`config.mk`:
```
export PLATFORM = ihp-sg13g2
export DESIGN_NAME = dinv_seq
export DESIGN_NICKNAME = d
export VERILOG_FILES = /design/src/rtl/dinv_seq.sv
export SDC_FILE = /design/constraint.sdc
export NUM_CORES = 1
export LEC_CHECK = 0
export BUFFER_PORTS_ARGS = -buffer_cell sg13g2_buf_2
export CAP_MARGIN = 20
export CORE_MARGIN = 25
export CORE_UTILIZATION = 54
export CTS_BUF_LIST = sg13g2_buf_4 sg13g2_buf_8 sg13g2_buf_16
export DETAILED_ROUTE_END_ITERATION = 12
export PLACE_DENSITY = 0.79
export RECOVER_POWER = 50
export SKIP_LAST_GASP = 1
export SLEW_MARGIN = 20
export SYNTH_ARGS = -nofsm -noshare
export SYNTH_HDL_FRONTEND = slang
export SYNTH_SLANG_ARGS = --single-unit
```
`constraint.sdc`:
```
create_clock -name clk -period 1.5 [get_ports clk]
set_clock_uncertainty 0.15 [all_clocks]
set_input_delay 0.15 -clock clk [delete_from_list [all_inputs] [get_ports clk]]
set_output_delay 0.15 -clock clk [all_outputs]
set_load 0.005 [all_outputs]
```
`src/rtl/dinv_seq.sv`:
```
// Pattern sequencer and checker for the dinv inverter: plays a loadable (level, hold) table onto
// `a` after a fixed low period and counts cycles where `y` is not the inverse of `a`.
module dinv_seq #(
  parameter int unsigned DEPTH       = 8,
  parameter int unsigned CW          = 8,
  parameter int unsigned INIT_CYCLES = 100,
  parameter int unsigned ECW         = 8,
  localparam int unsigned AW         = $clog2(DEPTH)
) (
  input  logic          clk,
  input  logic          rst,
  input  logic          wr_en,
  input  logic [AW-1:0] wr_addr,
  input  logic [CW:0]   wr_data,
  input  logic [AW:0]   len,
  input  logic          start,
  input  logic          abort,
  output logic          a,
  input  logic          y,
  output logic          busy,
  output logic          done,
  output logic [AW-1:0] step,
  output logic [ECW-1:0] err_cnt
);

  // Down-counter must hold both the init period and any hold value.
  localparam int unsigned IW  = $clog2(INIT_CYCLES + 1);
  localparam int unsigned CTW = (IW > CW) ? IW : CW;

  typedef enum logic [1:0] {StIdle, StInit, StPlay, StDone} state_e;

  state_e          state_q, state_d;
  logic [CTW-1:0]  cnt_q, cnt_d;
  logic [AW-1:0]   step_q, step_d;
  logic [AW:0]     eff_len_q, eff_len_d;
  logic            a_q, a_d;
  logic [ECW-1:0]  err_q, err_d;
  logic [CW:0]     tab_q [DEPTH];
  logic [CW:0]     nxt_entry;

  function automatic logic [CTW-1:0] hold_len(logic [CW:0] e);
    return (e[CW-1:0] == '0) ? CTW'(1) : CTW'(e[CW-1:0]);
  endfunction

  // Table has no reset and is writable only while idle.
  always_ff @(posedge clk) begin
    if (wr_en && (state_q == StIdle)) begin
      tab_q[wr_addr] <= wr_data;
    end
  end

  assign nxt_entry = tab_q[step_q + AW'(1)];

  always_comb begin
    state_d   = state_q;
    cnt_d     = cnt_q;
    step_d    = step_q;
    eff_len_d = eff_len_q;
    a_d       = a_q;
    err_d     = err_q;

    if ((state_q == StInit || state_q == StPlay) && (y == a_q) && (err_q != {ECW{1'b1}})) begin
      err_d = err_q + ECW'(1);
    end

    unique case (state_q)
      StIdle: begin
        a_d = 1'b0;
        if (start && (len != '0)) begin
          state_d   = StInit;
          cnt_d     = CTW'(INIT_CYCLES);
          step_d    = '0;
          err_d     = '0;
          eff_len_d = (len > (AW+1)'(DEPTH)) ? (AW+1)'(DEPTH) : len;
        end
      end
      StInit: begin
        if (abort) begin
          state_d = StIdle;
          a_d     = 1'b0;
        end else if (cnt_q == CTW'(1)) begin
          state_d = StPlay;
          cnt_d   = hold_len(tab_q[0]);
          a_d     = tab_q[0][CW];
        end else begin
          cnt_d = cnt_q - CTW'(1);
        end
      end
      StPlay: begin
        if (abort) begin
          state_d = StIdle;
          a_d     = 1'b0;
        end else if (cnt_q == CTW'(1)) begin
          if ({1'b0, step_q} == eff_len_q - (AW+1)'(1)) begin
            state_d = StDone;
            a_d     = 1'b0;
          end else begin
            step_d = step_q + AW'(1);
            cnt_d  = hold_len(nxt_entry);
            a_d    = nxt_entry[CW];
          end
        end else begin
          cnt_d = cnt_q - CTW'(1);
        end
      end
      StDone: begin
        state_d = StIdle;
        a_d     = 1'b0;
      end
    endcase
  end

  always_ff @(posedge clk or posedge rst) begin
    if (rst) begin
      state_q   <= StIdle;
      cnt_q     <= '0;
      step_q    <= '0;
      eff_len_q <= '0;
      a_q       <= 1'b0;
      err_q     <= '0;
    end else begin
      state_q   <= state_d;
      cnt_q     <= cnt_d;
      step_q    <= step_d;
      eff_len_q <= eff_len_d;
      a_q       <= a_d;
      err_q     <= err_d;
    end
  end

  assign a       = a_q;
  assign busy    = (state_q == StInit) || (state_q == StPlay);
  assign done    = (state_q == StDone);
  assign step    = step_q;
  assign err_cnt = err_q;

endmodule
```
==> flow_summary.yaml, run 1 <==
detailed_routing:
  dr_total_vias: 4025
  wl_per_cell_um: 26.5
  detail_route.iter0.violations: 243
  ant_nets: 0
  dr.pass1.iters: 4
  wl_metal2_mm: 9.21
  drc: 0
  drt_wl_total_mm: 17.6
  routed_via_density: 6.03
  dr_wl_metal4_um: 610
  wl_metal3_mm: 7.80
sta:
  rsz0062_at_grt: "true"
  max_slew_margin_pct: 86.8
  finalHoldWorstSlack_ns: 0.108
  period_share_pct: 95.5
  min_period_ns: 1.43
  drv_fanout: 1
  worstMarginPinSlew_ns: 0.331
  maxSlewViolCount: 0
  fmax_ghz: 0.698
  setup_viol: 0
  hold_violations: 0
clock_tree:
  h-tree-depth: 4
  numClockSinks: 98
  insertion_delay_ns: 0.46
  cts_root_buf: "buf_4"
  cts_made_buffers: 17
  path_clk_slew_ns: 0.04
  tritoncts: "built"
  cts_max_path_buffers: 2
worst_setup_path:
  cp_slowest_stage_delay_ns: 0.22
  cp_max_fo: 8
  critPathSlowestCell: "dfrbpq_2"
  arrival_ns: 1.63
  cp_cell_sequence: "nor2_2 -> buf_1 -> nand3b_1 -> a21o_1 -> a21oi_2 -> buf_8 -> and2_1 -> a21o_1"
  critPathCaptureType: "flip-flop"
  worstSetupStartpointType: "flip-flop"
  path_common_cell: "a21o_1"
  cp.required_ns: 1.70
  criticalPathCategory: "flip-flop to flip-flop"
pwr:
  p_leak_uw: 0.416
  max-vdd-ir-drop_v: 0.00832
  p_total_uw: 8530
  power_density_nw_per_um2: 726
grt:
  grt_overflow: 0
  antenna_found_initial: 0
  grt_pass1_vias: 4149
  grt_max_degree: 17
  grt_pass1_wl_mm: 28.0
  grt_usage_pct: 7.34
synth:
  netlist.area_leader.share_pct: 50.5
  synth_compound_gate_area_share_pct: 7.14
  synth_ff_type: "dfrbpq_1"
  yosys_warnings: 1
  ys_seq_area_share_pct: 50.5
  yosys.area_share.simple_pct: 14.9
  ys_top_cells_by_area: "dfrbpq_1 (51%), mux2_1 (16%), mux4_1 (4.4%)"
  synth_comb_area_leader: "multiplexers"
  avgSynthCellArea_sq_um: 19.9
  yosys.area.top_type: "dfrbpq_1"
  synth_seq_cells: 98
  muxShareOfSynthArea_pct: 20.5
  synthCells: 477
  synth_cell_types: 38
  netlist_area_sq_um: 9500
  synth_xor_area_share_pct: 1.37
cells_and_area:
  fin_nets: 677
  drive_gt1_share_pct: 12.4
  antennaDiodeCount: 0
  area_growth_pct: 23.7
die:
  std_cell_rows: 34
  initial_core_util_pct: 56.0
  io_pins: 36
  core_area_sq_um: 17000
  dieArea_sq_um: 33400
  taps: 0
  die_x_um: 183
  fp.dieH_um: 183
placed_design:
  finalWeightedCongestion: 0.516
  dpl.hpwl_mm: 13.3
  port-buffer-count: 35
worst_hold_path:
  hold_path.class: "input port to flip-flop"
run_status:
  outcome: "finished, violations left"
  violations: "fanout limit"
flow_run:
  cap_violations: 0
where the power goes:
| part | total, uW | internal [uW] | switching [uW] |
|---|---|---|---|
| clock network | 2460 | 1660 | 801 |
| logic | 1230 | 721 | 509 |
| registers | 4840 | 4490 | 353 |
flip-flops by register name, summed over array words and instances, names as in the netlist:
register / count
a: 1
cnt_q: 8
eff_len_q: 4
err_cnt: 8
state_q: 2
step: 3
tab_q: 72
critical path: cells and delay by family (launching register included):
| family | cells | cell delay, ns |
|---|---|---|
| AND/OR/NAND/NOR | 3 | 0.34 |
| flip-flops | 1 | 0.22 |
| buffers and inverters | 2 | 0.24 |
| AO/OA/AOI/OAI | 3 | 0.37 |
metal layers:
layer,part of all wire (%),vias to the layer above,global-route usage [%]
Metal5,0.11,-,0
Metal4,3.5,2,0.0267
Metal3,44,116,11.4
Metal2,52,1833,18.7
Metal1,-,2074,-
layout make-up:
cell class,instances,area [sq um]
clock inverters,14,76.2
clock buffers,17,740
repair buffers,127,1340
fillers,751,5210
inverters,15,83.5
multi-input cells,324,4180
flip-flops and latches,98,4810
tie cells,72,523
through the flow:
step	worst slack (ns)	std cells	TNS, ns	area [sq um]	utilization [%]
2_1_floorplan	0.109	548	0	10000	-
3_3_place_gp	0.0547	605	0	10500	61.6
3_5_place_dp	0.0200	605	0	10500	61.6
4_1_cts	-0.00307	659	-0.00307	11700	68.9
5_1_grt	-0.00402	667	-0.00593	11800	69.3
6_report	0.0669	667	0	11800	69.3
layout by cell type (no fill, tap or decap), types with 2 or more instances in the layout:
master and count:
dfrbpq_1 91, xor2_1 7, inv_1 28, and2_1 12, mux2_1 83, nand2_1 28, buf_16 16, nor2_1 27
nand4_1 5, and2_2 2, a21oi_2 2, nand3b_1 4, nor2b_1 12, or3_1 2, mux4_1 11, and4_1 3
buf_1 60, nor4_1 5, xnor2_1 2, a21o_1 7, or2_1 2, a22oi_1 8, nand3_1 18, a221oi_1 7
buf_4 3, nor2b_2 2, nor2_2 3, dfrbpq_2 7, dlygate4sd3_1 23, nor3_1 9, nand2b_1 12, buf_8 8
and3_1 4, o21ai_1 22, buf_2 34, tiehi 72, a21oi_1 19
synth_stat cells (all sizes together), types with 10 or more instances:
cell     n
o21ai   22
a21oi   21
nand3   18
nor3    10
and2    14
nand2   29
mux2    84
nand2b  12
dfrbpq  98
mux4    11
buf     39
nor2b   14
inv     15
nor2    30
logic make-up (layout without fill, tap and decap cells):
family | count (synthesis) | in the layout
flops | 98 | 98
buf+inv | 54 | 173
other cells | 1 | 72
simple gates | 155 | 155
compound gates | 65 | 65
xor+xnor | 9 | 9
mux | 95 | 95
what timing repair did:
action | CTS | global route
gates cloned | 0 | 0
endpoints found under the setup margin | 3 | 46
hold buffers | 23 | 0
hold endpoints to repair | 94 | 0
gates resized for setup | 9 | 11
pin swaps | 0 | 11
setup buffers | 0 | 8
path summary, 6_finish.rpt:
path | from | endpoint | slack (ns) | cells past startpoint
max reg2reg | state_q[1] | cnt_q[3] | 0.07 | 8
min | wr_en | tab_q[1][6] | 0.11 | 5
max in group asynchronous | rst | eff_len_q[1] | 0.69 | 4
max | state_q[1] | cnt_q[3] | 0.07 | 8
min in group asynchronous | rst | err_cnt[4] | 0.25 | 3
min reg2reg | err_cnt[7] | err_cnt[7] | 0.16 | 2
Power figures use the tool's default switching activity.
==> run 2, diff against run 1 <==
--- a/config.mk
+++ b/config.mk
@@ -7,11 +7,13 @@
 export LEC_CHECK = 0
 export BUFFER_PORTS_ARGS = -buffer_cell sg13g2_buf_2
 export CAP_MARGIN = 20
+export CELL_PAD_IN_SITES_DETAIL_PLACEMENT = 1
+export CELL_PAD_IN_SITES_GLOBAL_PLACEMENT = 1
 export CORE_MARGIN = 25
-export CORE_UTILIZATION = 54
+export CORE_UTILIZATION = 45
 export CTS_BUF_LIST = sg13g2_buf_4 sg13g2_buf_8 sg13g2_buf_16
 export DETAILED_ROUTE_END_ITERATION = 12
-export PLACE_DENSITY = 0.79
+export PLACE_DENSITY = 0.78
 export RECOVER_POWER = 50
 export SKIP_LAST_GASP = 1
 export SLEW_MARGIN = 20
==> run 2 against run 1 <==
Effect of this change:
- the flow still finishes with violations (fanout limit)
- utilization down 13 points
- register-to-register slack worse by 0.02 ns
- fmax shrank 1.5%
- die area up 14%
==> flow_summary.yaml, run 2 (synthesis results as in run 1) <==
die:
  dieArea_sq_um: 38200
  io_pins: 36
  fp.dieH_um: 195
  core_area_sq_um: 20800
  initial_core_util_pct: 45.8
  taps: 0
  std_cell_rows: 38
  die_x_um: 195
cells_and_area:
  fillers: 1297
  antennaDiodeCount: 0
  largest_reg_flops: 72
  area_growth_pct: 23.4
  drive_gt1_share_pct: 14.2
  fin_nets: 673
  regMostFlops: "tab_q"
  stdcell_count: 663
  fin_util_pct: 56.5
  final_common_cell: "dfrbpq_1"
  layout_common_cells: "dfrbpq_1 (92), mux2_1 (83), tiehi (72)"
grt:
  grt_overflow: 0
  grt_usage_pct: 6.95
  grt_pass1_vias: 4275
  grt_max_degree: 17
  grt_pass1_wl_mm: 30.6
  antenna_found_initial: 0
clock_tree:
  insertion_delay_ns: 0.30
  cts_max_path_buffers: 2
  numClockSinks: 98
  cts_made_buffers: 17
  h-tree-depth: 4
  path_clk_slew_ns: 0.03
  cts_root_buf: "buf_8"
  tritoncts: "built"
sta:
  drv_fanout: 1
  min_period_ns: 1.46
  worstMarginPinSlew_ns: 0.273
  rsz0062_at_grt: "true"
  max_slew_margin_pct: 89.1
  setup_viol: 0
  hold_violations: 0
  maxSlewViolCount: 0
  fmax_ghz: 0.687
  period_share_pct: 97.0
detailed_routing:
  detail_route.iter0.violations: 201
  wl_metal2_mm: 10.9
  drt_wl_total_mm: 19.5
  routed_via_density: 5.99
  drc: 0
  ant_nets: 0
  dr.pass1.iters: 4
  wl_metal3_mm: 8.18
  dr_total_vias: 3971
  wl_per_cell_um: 29.4
  dr_wl_metal4_um: 413
worst_setup_path:
  arrival_ns: 1.49
  criticalPathCategory: "flip-flop to flip-flop"
  cp.required_ns: 1.53
  cp_max_fo: 5
  critPathCaptureType: "flip-flop"
  rrSetupSlack_ns: 0.04
  worstSetupStartpointType: "flip-flop"
pwr:
  p_leak_uw: 0.582
  p_total_uw: 8520
  power_density_nw_per_um2: 727
  max-vdd-ir-drop_v: 0.00671
placed_design:
  placed_cells: 610
  finalWeightedCongestion: 0.510
  port-buffer-count: 35
  dpl.hpwl_mm: 15.0
worst_hold_path:
  hold_path.class: "input port to asynchronous set/reset pin"
run_status:
  violations: "fanout limit"
  outcome: "finished, violations left"
flow_run:
  cap_violations: 0
[run 2: cell types whose count changed in the layout (fill, tap and decap cells not counted), sizes merged]
cell / change
dlygate4sd3: -8
buf: +3
dlygate4sd2: +1
[run 2: final timing paths]
check,start,endpoint,cells after the start
min reg2reg,err_cnt[7],err_cnt[7],2
max reg2reg,cnt_q[4],cnt_q[3],7
min,rst,state_q[1],2
max in group asynchronous,rst,step[1],3
max,cnt_q[4],cnt_q[3],7
min in group clk,abort,state_q[1],3
[run 2: worst max-delay path, cell delays in order (launching register included)]
cell	delay (ns)
dfrbpq_1	0.19
nor4_2	0.17
and4_2	0.26
and3_1	0.15
a21oi_2	0.12
buf_2	0.12
and2_1	0.08
a21o_1	0.10
[run 2: layout make-up]
type / instances / area [sq um] / share of cell area (%)
sequential: 98 / 4810 / 41.0
clock buffer: 17 / 749 / 6.39
multi-input combinational: 324 / 4210 / 35.9
timing repair buffer: 123 / 1280 / 10.9
tie: 72 / 523 / 4.45
clock inverter: 14 / 76.2 / 0.650
inverter: 15 / 81.6 / 0.696
[run 2: routing by layer]
metal	global-route usage (%)	share of wire, %	vias to the layer above
Metal3	10.6	42	58
Metal4	0	2.1	0
Metal5	0	0	-
Metal1	-	-	2073
Metal2	18.1	56	1840
[run 2: per-stage QoR]
stage | hold WS, ns | setup WS (ns) | cell area [sq um] | setup TNS, ns
global route | 0.00750 | -0.0272 | 11700 | -0.117
floorplan | 0.109 | 0.109 | 10000 | 0
finish | 0.0175 | 0.0448 | 11700 | 0
CTS | 0.00158 | 0.00186 | 11600 | 0
detailed placement | 0.155 | -0.0291 | 10500 | -0.0606
global placement | 0.143 | -0.0328 | 10500 | -0.108
[run 2: repair_timing]
action,CTS,global route
endpoints found under the setup margin,6,58
hold buffers,16,0
setup buffers,2,5
resized for setup,0,28
hold endpoints to repair,76,0
pin swaps,0,10
[run 2: power breakdown]
| group | switching [uW] | internal (uW) | total [uW] |
|---|---|---|---|
| logic | 522 | 713 | 1230 |
| registers | 351 | 4500 | 4850 |
| clock network | 816 | 1620 | 2440 |
==> run 3, diff against run 2 <==
--- a/config.mk
+++ b/config.mk
@@ -5,15 +5,15 @@
 export SDC_FILE = /design/constraint.sdc
 export NUM_CORES = 1
 export LEC_CHECK = 0
-export BUFFER_PORTS_ARGS = -buffer_cell sg13g2_buf_2
 export CAP_MARGIN = 20
 export CELL_PAD_IN_SITES_DETAIL_PLACEMENT = 1
 export CELL_PAD_IN_SITES_GLOBAL_PLACEMENT = 1
 export CORE_MARGIN = 25
-export CORE_UTILIZATION = 45
+export CORE_UTILIZATION = 47
 export CTS_BUF_LIST = sg13g2_buf_4 sg13g2_buf_8 sg13g2_buf_16
 export DETAILED_ROUTE_END_ITERATION = 12
-export PLACE_DENSITY = 0.78
+export DONT_BUFFER_PORTS = 1
+export PLACE_DENSITY = 0.79
 export RECOVER_POWER = 50
 export SKIP_LAST_GASP = 1
 export SLEW_MARGIN = 20
==> run 3 against run 2 <==
Effect of this change:
- the flow still finishes with violations (fanout limit)
- die area fell by 3.2%
- highest routed layer is now Metal5
- utilization up 1.8 points
- largest power group unchanged
- largest cell class unchanged
- clock power barely moved
==> flow_summary.yaml, run 3 (synthesis results as in run 1) <==
run_status:
  outcome: "finished, violations left"
  violations: "fanout limit"
die:
  std_cell_rows: 37
  fp.dieH_um: 192
  initial_core_util_pct: 48.0
  taps: 0
  io_pins: 36
  dieArea_sq_um: 36900
  die_x_um: 192
  core_area_sq_um: 19800
pwr:
  power_density_nw_per_um2: 737
  max-vdd-ir-drop_v: 0.00876
  p_leak_uw: 0.539
  p_total_uw: 8510
cells_and_area:
  area_growth_pct: 21.5
  fin_nets: 648
  layout_common_cells: "dfrbpq_1 (88), mux2_1 (83), tiehi (72)"
  regMostFlops: "tab_q"
  largest_reg_flops: 72
  fillers: 1218
  seqCellArea_sq_um: 4820
  final_common_cell: "dfrbpq_1"
  multiInputGateArea_sq_um: 4200
  design_area_sq_um: 11500
  drive_gt1_share_pct: 10.8
  antennaDiodeCount: 0
  stdcell_count: 638
grt:
  grt_overflow: 0
  grt_max_degree: 17
  grt_pass1_vias: 4271
  grt_pass1_wl_mm: 30.9
  antenna_found_initial: 0
  grt_usage_pct: 7.47
placed_design:
  postPlaceCellArea_sq_um: 10200
  dpl.hpwl_mm: 15.1
  port-buffer-count: 0
  dp_slack_ns: -0.0467
  finalWeightedCongestion: 0.513
  placed_cells: 575
sta:
  period_share_pct: 97.2
  drv_fanout: 1
  min_period_ns: 1.46
  setup_ws_ns: 0.0421
  maxSlewViolCount: 0
  max_slew_margin_pct: 85.5
  fmax_ghz: 0.686
  worstMarginPinSlew_ns: 0.363
  hold_violations: 0
  finalHoldWorstSlack_ns: 0.0250
  rsz0062_at_grt: "true"
  setup_viol: 0
detailed_routing:
  detail_route.iter0.violations: 197
  drc: 0
  drt_wl_total_mm: 19.9
  dr_total_vias: 4062
  wl_per_cell_um: 31.3
  routed_via_density: 6.37
  wl_metal3_mm: 8.66
  ant_nets: 0
  wl_metal2_mm: 10.5
  dr_wl_metal4_um: 774
  dr.pass1.iters: 4
  top_layer: "Metal5"
worst_setup_path:
  worstSetupStartpointType: "flip-flop"
  critPathCaptureType: "flip-flop"
  criticalPathCategory: "flip-flop to flip-flop"
  cp.required_ns: 1.53
  arrival_ns: 1.49
  cp_max_fo: 6
worst_hold_path:
  hold_path.class: "input port to flip-flop"
clock_tree:
  h-tree-depth: 4
  cts_root_buf: "buf_8"
  numClockSinks: 98
  cts_max_path_buffers: 2
  tritoncts: "built"
  insertion_delay_ns: 0.30
  cts_made_buffers: 17
  path_clk_slew_ns: 0.03
flow_run:
  cap_violations: 0
[run 3: final timing paths]
| path | slack, ns | start | depth (start not counted) | end |
|---|---|---|---|---|
| min reg2reg | 0.16 | eff_len_q[2] | 2 | eff_len_q[2] |
| max | 0.04 | cnt_q[2] | 8 | cnt_q[7] |
| max in group asynchronous | 0.56 | rst | 3 | cnt_q[0] |
| max reg2reg | 0.04 | cnt_q[2] | 8 | cnt_q[7] |
| min | 0.03 | y | 4 | err_cnt[0] |
| min in group asynchronous | 0.31 | rst | 2 | cnt_q[6] |
[run 3: repair_timing]
action,in CTS,in global routing
resized for setup,6,29
hold buffers,21,0
gates cloned,0,0
setup endpoints to repair,45,49
pin swaps,2,14
setup buffers,2,10
endpoints found under the hold margin,85,0
[run 3: report_power, final]
group | switching, uW | internal, uW
clock | 796 | 1620
combinational | 537 | 702
sequential | 351 | 4500
total | 1680 | 6830
[run 3: final cells by class]
class	count	share of cell area, %
inverter	15	0.707
sequential	98	41.7
tie	72	4.53
multi-input combinational	324	36.4
clock inverter	14	0.660
timing repair buffer	98	9.49
clock buffer	17	6.49
[run 3: through the flow]
step	TNS, ns	utilization [%]
2_1_floorplan	0	-
3_3_place_gp	0	51.4
3_5_place_dp	-0.788	51.4
4_1_cts	-0.0213	57.5
5_1_grt	-0.153	58.3
6_report	0	58.3
[run 3: metal layers]
layer | up-vias | global-route usage (%)
Metal1 | 2023 | -
Metal2 | 1931 | 19.2
Metal3 | 106 | 11.4
Metal4 | 2 | 0.231
Metal5 | - | 0
[run 3: critical path, stage by stage, from the launching register on]
cell	delay (ns)
dfrbpq_1	0.22
nor2_1	0.12
and4_2	0.23
buf_2	0.09
and3_1	0.12
a21oi_2	0.11
buf_2	0.12
and3_1	0.08
a21o_1	0.11
